<file path="src/rtl/uart_tx_arbiter_pkg.sv">
// Shared definitions for the two-requester UART transmitter: FSM states, frame shape, divider.
// No logic of its own; latency and backpressure are defined by the modules that import it.
// Idle line level and frame length are kept here so the arbiter and any receiver model agree.
package uart_tx_arbiter_pkg;

    typedef enum logic [1:0] {
        ST_IDLE  = 2'd0,
        ST_START = 2'd1,
        ST_DATA  = 2'd2,
        ST_STOP  = 2'd3
    } tx_state_e;

    localparam int   FRAME_BITS = 10;
    localparam int   DATA_BITS  = FRAME_BITS - 2;
    localparam logic LINE_IDLE  = 1'b1;

    // Rounded clock cycles per bit; callers must keep the result >= 2.
    function automatic int calc_div(input int clk_hz, input int baud);
        return (clk_hz + baud / 2) / baud;
    endfunction

endpackage

</file>
<file path="src/rtl/uart_baud_tick.sv">
// Bit-period counter: counts 0..DIV-1 and flags the last cycle of each bit period.
// Latency: tick is combinational from the count; clear takes effect on the next edge.
// No backpressure; free-running unless cleared.
module uart_baud_tick #(
    parameter int DIV = 10
) (
    input  logic clk,
    input  logic rst_n,
    input  logic clear,
    output logic tick
);

    localparam int            CW   = (DIV > 1) ? $clog2(DIV) : 1;
    localparam logic [CW-1:0] LAST = CW'(DIV - 1);

    logic [CW-1:0] cnt;

    always_ff @(posedge clk or negedge rst_n) begin
        if (!rst_n) begin
            cnt <= '0;
        end else if (clear || cnt == LAST) begin
            cnt <= '0;
        end else begin
            cnt <= cnt + CW'(1);
        end
    end

    assign tick = (cnt == LAST);

endmodule

</file>
<file path="src/rtl/uart_tx_arbiter.sv">
// Two byte requesters share one 8N1 TX line, round-robin per frame, frame start gated by CTS.
// Latency: tx falls on the first edge after the valid/ready handshake; a frame lasts 10*DIV cycles.
// Backpressure: ready is offered only in IDLE with CTS clear, to at most one requester at a time.
module uart_tx_arbiter
    import uart_tx_arbiter_pkg::*;
#(
    parameter int CLK_HZ = 100_000_000,
    parameter int BAUD   = 115200,
    parameter bit CTS_EN = 1'b1
) (
    input  logic       clk,
    input  logic       rst_n,
    input  logic [7:0] s0_data,
    input  logic       s0_valid,
    output logic       s0_ready,
    input  logic [7:0] s1_data,
    input  logic       s1_valid,
    output logic       s1_ready,
    input  logic       cts,
    output logic       tx,
    output logic       rts,
    output logic       busy,
    output logic       grant_id
);

    localparam int DIV = calc_div(CLK_HZ, BAUD);
    localparam logic [2:0] LAST_BIT = 3'(DATA_BITS - 1);

    tx_state_e  state;
    logic [7:0] shift;
    logic [2:0] bit_cnt;
    logic       last_grant;
    logic       cts_meta, cts_sync;
    logic       cts_ok;
    logic       hs;
    logic       hs_sel;
    logic [7:0] hs_dat;
    logic       tick;

    // cts is asynchronous; flops reset to "not clear" so nothing starts before it is seen low.
    always_ff @(posedge clk or negedge rst_n) begin
        if (!rst_n) begin
            cts_meta <= 1'b1;
            cts_sync <= 1'b1;
        end else begin
            cts_meta <= cts;
            cts_sync <= cts_meta;
        end
    end

    assign cts_ok = !CTS_EN || !cts_sync;

    // With both pending, the requester that did not own the last frame wins.
    always_comb begin
        s0_ready = 1'b0;
        s1_ready = 1'b0;
        if (state == ST_IDLE && cts_ok) begin
            if (s0_valid && (!s1_valid || last_grant)) begin
                s0_ready = 1'b1;
            end else if (s1_valid) begin
                s1_ready = 1'b1;
            end
        end
    end

    assign hs     = (s0_valid && s0_ready) || (s1_valid && s1_ready);
    assign hs_sel = s1_ready;
    assign hs_dat = s1_ready ? s1_data : s0_data;
    assign rts    = 1'b0;

    uart_baud_tick #(
        .DIV (DIV)
    ) u_baud (
        .clk   (clk),
        .rst_n (rst_n),
        .clear (hs),
        .tick  (tick)
    );

    always_ff @(posedge clk or negedge rst_n) begin
        if (!rst_n) begin
            state      <= ST_IDLE;
            shift      <= '0;
            bit_cnt    <= '0;
            last_grant <= 1'b1;
            grant_id   <= 1'b0;
            tx         <= LINE_IDLE;
            busy       <= 1'b0;
        end else begin
            case (state)
                ST_IDLE: begin
                    tx <= LINE_IDLE;
                    if (hs) begin
                        state      <= ST_START;
                        shift      <= hs_dat;
                        bit_cnt    <= '0;
                        grant_id   <= hs_sel;
                        last_grant <= hs_sel;
                        tx         <= ~LINE_IDLE;
                        busy       <= 1'b1;
                    end
                end
                ST_START: begin
                    if (tick) begin
                        state <= ST_DATA;
                        tx    <= shift[0];
                    end
                end
                ST_DATA: begin
                    if (tick) begin
                        if (bit_cnt == LAST_BIT) begin
                            state <= ST_STOP;
                            tx    <= LINE_IDLE;
                        end else begin
                            bit_cnt <= bit_cnt + 3'd1;
                            shift   <= shift >> 1;
                            tx      <= shift[1];
                        end
                    end
                end
                ST_STOP: begin
                    if (tick) begin
                        state <= ST_IDLE;
                        busy  <= 1'b0;
                    end
                end
                default: begin
                    state <= ST_IDLE;
                    tx    <= LINE_IDLE;
                    busy  <= 1'b0;
                end
            endcase
        end
    end

endmodule

</file>
<file path="config.mk">
export PLATFORM = asap7
export DESIGN_NAME = uart_tx_arbiter
export DESIGN_NICKNAME = d
export VERILOG_FILES = /design/src/rtl/uart_tx_arbiter_pkg.sv /design/src/rtl/uart_baud_tick.sv /design/src/rtl/uart_tx_arbiter.sv
export SDC_FILE = /design/constraint.sdc
export NUM_CORES = 1
export LEC_CHECK = 0
export ABC_AREA = 1
export ABC_CLOCK_PERIOD_IN_PS = 180
export BUFFER_PORTS_ARGS = -buffer_cell BUFx2_ASAP7_75t_R
export CAP_MARGIN = 20
export CORE_ASPECT_RATIO = 0.8
export CORE_MARGIN = 1.5
export CORE_UTILIZATION = 45
export CORNER = BC
export CTS_CLUSTER_DIAMETER = 25
export DETAILED_ROUTE_END_ITERATION = 10
export GPL_ROUTABILITY_DRIVEN = 0
export HOLD_SLACK_MARGIN = 2.0
export PLACE_DENSITY_LB_ADDON = 0.25
export SYNTH_ARGS = -nofsm -noshare
export SYNTH_HDL_FRONTEND = slang
export SYNTH_SLANG_ARGS = --single-unit
</file>
<file path="constraint.sdc">
# times in ps, capacitances in fF
create_clock -name clk -period 180 [get_ports clk]
set_input_delay 18 -clock clk [delete_from_list [all_inputs] [get_ports clk]]
set_output_delay 18 -clock clk [all_outputs]
set_load 0.5 [all_outputs]
</file>
======== Yosys cells after proc, flatten, opt, wreduce, memory -nomap -nowiden ========
Cells that the tools add are included.
W data, S select, Z words.
cells by class
  mux-type cells .......................... 29
  reduce and logical (&&, ||, !) cells .... 18
  add/subtract/negate cells ............... 2
  equality and inequality tests ........... 11
operators with widths
  cell                     number
  $mux W8                  4
  $pmux W8 S2              1
  $mux W1                  11
  $add A10 B1 Y10 const B  1
  $eq A10 B10 Y1 const B   1
  $mux W10                 1
  $mux W2                  5
  $ne A2 B2 Y1 const B     5
  $mux W3                  3
  $pmux W2 S4              1
  $pmux W3 S2              1
  $reduce_and A3 Y1        2
  $reduce_and A5 Y1        1
  $eq A2 B2 Y1 const B     2
  $logic_and A1 B1 Y1      4
  $reduce_and A4 Y1        1
  $reduce_bool A2 Y1       2
  $add A3 B1 Y3 const B    1
  $eq A3 B3 Y1 const B     1
  $logic_or A1 B1 Y1       3
  $pmux W1 S3              1
  $reduce_bool A3 Y1       1
  $eq A2 B1 Y1 const B     1
  $logic_not A1 Y1         2
  4 further kinds          4
word-level totals
  bits of input ports ..................... 21
  word-level logic and storage cells ...... 70
  flip-flop bits (word level) ............. 29

======== Depth between registers and ports, before layout ========
Gate-level depths: netlist of the first run.
  word-level depth ........................ 9
  depth in mapped cells ................... 9

======== Modules after synthesis ========
Synthesis of the first run repeated with hierarchy kept, for this count alone.
unflattened totals
  cells, all modules ...................... 219
  area total of the unflattened synthesis .. 29.043 sq um
by module, submodules not included
  module           sequential area each (sq um)  cells each  instances  area an instance (sq um)
  uart_tx_arbiter  7.203                         158         1          19.960
  uart_baud_tick   3.791                         61          1          9.083

======== Least setup slack after synthesis of the first run ========
Ideal clock, no wire load.
  path kind ............................... reg2reg
  start point ............................. reg state[0]
  end point ............................... reg bit_cnt[1]
  buffers on the path ..................... 1
  stages on the path, launching flop included .. 10
  setup time .............................. 14.8 ps
  required time ........................... 165.2 ps
  data arrival time ....................... 188.0 ps
  setup slack ............................. -22.8 ps
  cell sequence ........................... DFFASRHQNx1 INVx1 NOR2x2 INVx3 NOR2x1 NOR2x1 NAND3x1 BUFx6f NAND2x2 NAND2x2
between the ends
  word-level cells in the longest chain between the ends .. 7
  elaborated cells between the ends (all ways) .. 14
  classes of those cells .................. eq/ne (4); mux (3); reduce/logical (7)
RTL lines
  element                      RTL line                                      RTL
  start, declared              uart_tx_arbiter.sv:29                         tx_state_e state;
  start signal, assigned       uart_tx_arbiter.sv:82                         state <= ST_IDLE;
  start signal, assigned       uart_tx_arbiter.sv:94                         state <= ST_START;
  start signal, assigned       uart_tx_arbiter.sv:105                        state <= ST_DATA;
  $logic_not A2 Y1             uart_tx_arbiter.sv:57, uart_tx_arbiter.sv:90
  $logic_and A1 B1 Y1          uart_tx_arbiter.sv:57                         if (state == ST_IDLE && cts_ok) begin
  $mux W1                      uart_tx_arbiter.sv:57
  $logic_and A1 B1 Y1          uart_tx_arbiter.sv:66                         assign hs = (s0_valid && s0_ready) || (s1_valid && s1_ready);
  $logic_or A1 B1 Y1           uart_tx_arbiter.sv:66
  $ne A2 B1 Y1 (no line)       n/a
  $reduce_and A4 Y1 (no line)  n/a
  end signal, assigned         uart_tx_arbiter.sv:115                        bit_cnt <= bit_cnt + 3'd1;
  end, declared                uart_tx_arbiter.sv:31                         logic [2:0] bit_cnt;
Parallel ways exist; a longest one is shown, timed or not.
A chain may end at the register's enable or synchronous reset.

======== Worst setup path after layout of the first run ========
  start point ............................. reg state[0]
  end point ............................... reg shift[0]
between the ends
  word-level cells in the longest chain between the ends .. 7
  elaborated cells between the ends (all ways) .. 16
  classes of those cells .................. eq/ne (4); mux (5); reduce/logical (7)
RTL lines
  element                      RTL line                                      RTL
  $logic_not A2 Y1             uart_tx_arbiter.sv:57, uart_tx_arbiter.sv:90
  $logic_and A1 B1 Y1          uart_tx_arbiter.sv:57
  $mux W1                      uart_tx_arbiter.sv:57
  $logic_and A1 B1 Y1          uart_tx_arbiter.sv:66
  $logic_or A1 B1 Y1           uart_tx_arbiter.sv:66
  $ne A2 B1 Y1 (no line)       n/a
  $reduce_and A4 Y1 (no line)  n/a
  end signal, assigned         uart_tx_arbiter.sv:95                         shift <= hs_dat;
  end signal, assigned         uart_tx_arbiter.sv:116                        shift <= shift >> 1;
  end, declared                uart_tx_arbiter.sv:30                         logic [7:0] shift;
Parallel ways exist; a longest one is shown, timed or not. The select of a mux whose other input is x is not followed.

==> results of run 1 <==
==> tightest hold or removal path, cell delays in order <==
cell and delay (ps):
BUFx2 11, OAI21x1 4, NAND2x1 6, AOI21x1 9, OAI21x1 6
==> final cells by class <==
| class | count | area share |
|---|---|---|
| inverter | 35 | 0.0398 |
| multi-input combinational | 144 | 0.399 |
| tap | 52 | 0.0366 |
| sequential | 29 | 0.265 |
| timing repair buffer | 93 | 0.206 |
| tie | 30 | 0.0317 |
| clock buffer | 8 | 0.0218 |
==> how the worst max path moves through the flow <==
stage,from,endpoint,slack [ps],depth (start not counted)
floorplan,last_grant,bit_cnt[1],-20,7
global route,u_baud.cnt[0],u_baud.cnt[7],-7,7
global placement,state[0],shift[3],-2,8
detailed placement,state[0],shift[0],-6,8
finish,state[0],shift[0],-4,10
CTS,state[1],s1_ready,-3,6
==> state kept, by name (all words and copies together) (netlist names) <==
name / count
u_baud.cnt: 10
shift: 8
bit_cnt: 3
state: 2
busy: 1
cts_meta: 1
cts_sync: 1
grant_id: 1
last_grant: 1
tx: 1
==> per-stage QoR <==
step	setup TNS, ps	instances	hold slack (ps)
after floorplan	-172	242	-7.79
after global placement	-12.4	356	19.2
after detailed placement	-61.3	356	19.3
after CTS	-6.30	381	3.87
after global routing	-62.6	391	4.39
final	-13.4	391	4.81
==> placed cells by master (no fill, tap or decap), drive strengths merged, types with 5 or more instances in the layout <==
master     instances
NOR2              26
NAND3             11
AOI21             14
TIEHI             29
OAI21             25
BUF              101
AO21               5
DFFASRHQN         29
INV               35
NAND2             30
AND3              14
==> report_power, final <==
| group | leakage [uW] | internal (uW) | switching [uW] | total, uW |
|---|---|---|---|---|
| sequential | 0.00315 | 156 | 1.11 | 157 |
| clock | 0.000718 | 119 | 86.6 | 206 |
| combinational | 0.0239 | 21.7 | 31.0 | 52.8 |
| total | 0.0277 | 296 | 119 | 415 |
==> logic make-up (layout without fill, tap and decap cells) <==
family	after synthesis	in the layout	synth area share
AND/OR/NAND/NOR	92	92	0.335
AO/OA/AOI/OAI	49	49	0.195
buffers and inverters	39	136	0.0693
flip-flops	29	29	0.382
XOR/XNOR	3	3	0.0167
other	2	30	0.00304
==> layer usage <==
metal	global-route usage	wire [um]	share of wire
M7	0	0	0
M4	0.0195	60	0.10
M6	0	0	0
M3	0.100	253	0.43
M2	0.174	267	0.45
M5	0.0158	11	0.019
==> what timing repair did <==
item,4_1_cts,5_1_grt
gates resized for setup,15,9
hold buffers,7,0
setup endpoints to repair,20,20
setup buffers,10,10
hold endpoints to repair,18,0
pin swaps,11,19
==> reports/summary.txt, run 1 <==
count of state elements after synthesis: 29
global-route wire length before repair: 957 um
Final Hold Viols: 0
main flop type after synthesis: DFFASRHQNx1
CTS clk-pin slew, worst paths: 21 ps
worst hold path depth: 5
Critical Path Slowest Stage Cell: DFFASRHQNx1
Synth warnings: 1
Post-synth ARST share: 1.00
Area after DPL: 37.0 um2
commonest cells in the netlist: INVx1 (32), DFFASRHQNx1 (29), OAI21x1 (25)
top cells by area, synth: DFFASRHQNx1 (38%), OAI21x1 (10%), NOR2x1 (7.3%)
final setup skew: 3.49 ps
failing checks: negative setup slack
Max transition margin: 0.853
Max Slew Vio Count: 0
crit-path max cell delay: 48 ps
core region area: 62.5 um2
Yosys top cell by area: DFFASRHQNx1
grt ovf: 0
flop2flop setup slack: -4 ps
Max-Cap Viols: 0
final design utilization: 0.662
FF-to-FF End: shift[0]
CTS tree: built
final WL: 593 um
RSZ-0062 raised after global routing: true
min Tclk post-route: 184 ps
worst-skew pair later-pin latency: 37 ps
outcome: finished, violations left
filler instances: 333
WP data required: 202 ps
Peak VDD IR: 3.50 mV
Post-DRT Antenna Nets: 0
share of the synthesized area in the top cell type: 0.382
port buffer count: 25
total track usage: 0.0627
die area: 121 um2
Initial Utilization: 0.461
count leader, synth: INVx1
Tcrit/Tclk final: 1.02
Reg-to-Reg Start: state[0]
Final #Nets: 359
CTS buffer count: 5
mean routed wirelength per cell: 1.52 um
Post-Syn Instances: 214
fin worst setup slack: -3.74 ps
Sequential cell area: 11.0 um2
Root Buffer: BUFx2
Seq/Total Area, Yosys: 0.382
multi-input combinational cell area: 16.5 um2
Pwr Density: 10,000 nW/um2
Detailed Place HPWL: 452 um
via/cell ratio: 5.80
Yosys cell types: 28
final instance area: 41.4 um2
Buf/Inv on CP: 5
Tot Pwr: 415 uW
cell area after synthesis: 28.8 um2
Setup-failing EPs final: 9
Die Span X: 11.9 um
H-tree depth: 2
Detailed Route Iter0 Violations: 36
crit path launch type: flop
share of layout cells above drive strength 1: 0.398
# IOs: 27
First-pass DRT Iterations: 2
hold_sp: s0_data[3]
Max clock buf depth: 2
critical path's top delay family: buffers and inverters
Synth Area per Inst: 0.135 um2
Hold WC Path Type: in -> reg
measured slew at the worst slew-check pin: 47.0 ps
DR DRC count: 0
Hold Path End: shift[3]
die height: 10.2 um
DP Worst Slack: -6.45 ps
largest net degree at the start of global routing: 14
crit path DAT: 206 ps
Area growth, synth to finish: 43.7%
Peak Freq: 5440 MHz
Reg2Reg Depth: 10
FP Rows: 26
critical path cell sequence: BUFx3 > INVx3 > NOR2x2 > INVx3 > NOR2x2 > NOR2x2 > NAND3x1 > BUFx6f > BUFx12f > OAI21x1
diode count: 0
vias in the first global route: 2,022
via count: 2,268
leak pwr: 0.0277 uW
maximum fanout along the worst path: 7
Crit path top cell by count: NOR2x2
critical path type: reg -> reg
total clock sinks: 29
type of destination of the critical path: flop
Note: power is estimated with default switching activity, not from simulation.
==> run 2, diff against run 1 <==
--- a/config.mk
+++ b/config.mk
@@ -11,7 +11,7 @@
 export CAP_MARGIN = 20
 export CORE_ASPECT_RATIO = 0.8
 export CORE_MARGIN = 1.5
-export CORE_UTILIZATION = 45
+export CORE_UTILIZATION = 53
 export CORNER = BC
 export CTS_CLUSTER_DIAMETER = 25
 export DETAILED_ROUTE_END_ITERATION = 10
==> reports/summary.txt, run 2 (synthesis results as in run 1) <==
outcome: finished, violations left
failing checks: negative setup slack
Detailed Place HPWL: 442 um (-2.2%)
crit path launch type: flop
Final #Nets: 347 (-3.3%)
Area growth, synth to finish: 39.8%
Die Span X: 11.2 um (-5.9%)
Peak VDD IR: 3.91 mV (+12%)
Detailed Route Iter0 Violations: 8 (-78%)
global-route wire length before repair: 962 um (+0.52%)
Clk pwr share: 0.501 (+0.006)
Gate power share: 0.115 (-0.012)
via/cell ratio: 6.06 (+4.4%)
total clock sinks: 29 (unchanged)
final WL: 596 um (+0.51%)
Pwr Density: 10,200 nW/um2 (+1.4%)
Regs by FF count: u_baud.cnt x10, shift x8, bit_cnt x3
Crit path top cell by count: NOR2x2
Largest register FFs: 10 (unchanged)
Reg2Reg Depth: 11 (+1)
flop2flop setup slack: -7 ps (-3 ps)
min Tclk post-route: 187 ps (+2.83 ps)
critical path cell sequence: BUFx3 > BUFx6f > NOR2x2 > INVx3 > NOR2x2 > NOR2x2 > BUFx3 > INVx3 > BUFx6f > OAI21x1 > OAI21x1
port buffer count: 25 (unchanged)
mean routed wirelength per cell: 1.60 um (+5.4%)
die height: 9.59 um (-5.5%)
Sw Share: 0.286 (-0.000394)
Reg-to-Reg Start: state[1]
Max clock buf depth: 2 (unchanged)
Reg power frac: 0.383 (+0.005)
grt ovf: 0 (unchanged)
H-tree depth: 2 (unchanged)
Pint: 292 uW (-1.4%)
FF-to-FF End: shift[5]
CTS clk-pin slew, worst paths: 21 ps (about the same)
die area: 108 um2 (-11%)
via count: 2,259 (-0.40%)
CTS buffer count: 5 (unchanged)
DP Worst Slack: -0.342 ps (+6.11 ps)
P_sw: 117 uW (-1.6%)
Setup-failing EPs final: 17 (+8)
CTS tree: built
critical path type: reg -> reg
Max transition margin: 0.664 (-0.189)
Peak Freq: 5360 MHz (-1.5%)
critical path's top delay family: buffers and inverters
share of layout cells above drive strength 1: 0.379 (-0.0190)
FP Rows: 23 (-12%)
maximum fanout along the worst path: 7 (unchanged)
diode count: 0 (unchanged)
First-pass DRT Iterations: 2 (unchanged)
fin worst setup slack: -6.57 ps (-2.83 ps)
type of destination of the critical path: flop
Critical Path Slowest Stage Cell: DFFASRHQNx1
# IOs: 27 (unchanged)
DR DRC count: 0 (unchanged)
Max Slew Vio Count: 0 (unchanged)
crit path DAT: 209 ps (+3 ps)
Root Buffer: BUFx2
total track usage: 0.0701 (+0.00738)
Initial Utilization: 0.565 (+0.105)
CP Depth: 11 (+1)
filler instances: 239 (-28%)
final setup skew: 3.62 ps (+0.123 ps)
Buf/Inv on CP: 6 (+1)
WP data required: 202 ps (about the same)
largest net degree at the start of global routing: 30 (+16)
vias in the first global route: 2,076 (+2.7%)
crit-path max cell delay: 48 ps (about the same)
commonest non-fill, non-tap cells in the layout: BUFx3 (39), BUFx2 (34), INVx1 (31)
Hold WC Path Type: in -> async
multi-input combinational cell area: 16.6 um2 (+0.71%)
Tcrit/Tclk final: 1.04 (+0.0157)
measured slew at the worst slew-check pin: 107 ps (+60.4 ps)
Max-Cap Viols: 0 (unchanged)
core region area: 51.0 um2 (-19%)
most common cell after layout, fill and taps aside: BUFx3
final design utilization: 0.790 (+0.128)
Top reg by flops: u_baud.cnt
Post-DRT Antenna Nets: 0 (unchanged)
RSZ-0062 raised after global routing: true
worst-skew pair later-pin latency: 37 ps (about the same)
Final Hold Viols: 0 (unchanged)
Sequential cell area: 11.0 um2 (unchanged)
leak pwr: 0.0267 uW (-3.8%)
## run 2: routing by layer
layer  wire, um  track usage  vias to the layer above
M6            0            0                        0
M7            0            0                        -
M5           11       0.0171                        0
M2          241        0.178                     1225
M4           68       0.0241                       14
M3          274        0.124                      141
M1            -            -                      879
## run 2: worst max path at each step
| stage | start | end | slack [ps] |
|---|---|---|---|
| after floorplan | last_grant | bit_cnt[1] | -20 |
| after global placement | state[1] | shift[3] | 2 |
| after detailed placement | state[0] | u_baud.cnt[5] | -0.3 |
| after CTS | state[1] | shift[0] | -4 |
| after global routing | state[1] | shift[5] | -10 |
| final | state[1] | shift[5] | -7 |
## run 2: stage by stage
step	TNS (ps)	hold slack, ps	total power, uW	cells	area (um2)
global placement	0	19.1	205	349	36.7
detailed placement	-0.342	19.1	206	349	36.7
global route	-141	4.36	419	373	40.3
CTS	-21.8	5.19	409	369	39.6
floorplan	-172	-7.79	184	242	30.0
finish	-56.0	4.54	409	373	40.3
## run 2: area by class of cell
type,count,area share
Multi-Input combinational cell,144,0.413
Sequential cell,29,0.273
Timing Repair Buffer,81,0.185
Inverter,35,0.0402
Tap cell,46,0.0333
Tie cell,30,0.0326
Clock buffer,8,0.0224
## run 2: power groups by stage
| stage | clock network (uW) | registers [uW] | logic [uW] |
|---|---|---|---|
| 5_1_grt | 213 | 157 | 49.5 |
| 2_1_floorplan | 0 | 162 | 22.2 |
| 3_5_place_dp | 0 | 162 | 43.8 |
| 6_report | 205 | 157 | 47.3 |
| 4_1_cts | 206 | 157 | 46.6 |
| 3_3_place_gp | 0 | 162 | 43.6 |
## run 2: what timing repair did
action | 4_1_cts | 5_1_grt
pin swaps | 16 | 10
hold buffers | 4 | 0
hold endpoints to repair | 26 | 0
gates resized for setup | 21 | 7
setup buffers | 8 | 4
setup endpoints to repair | 16 | 20
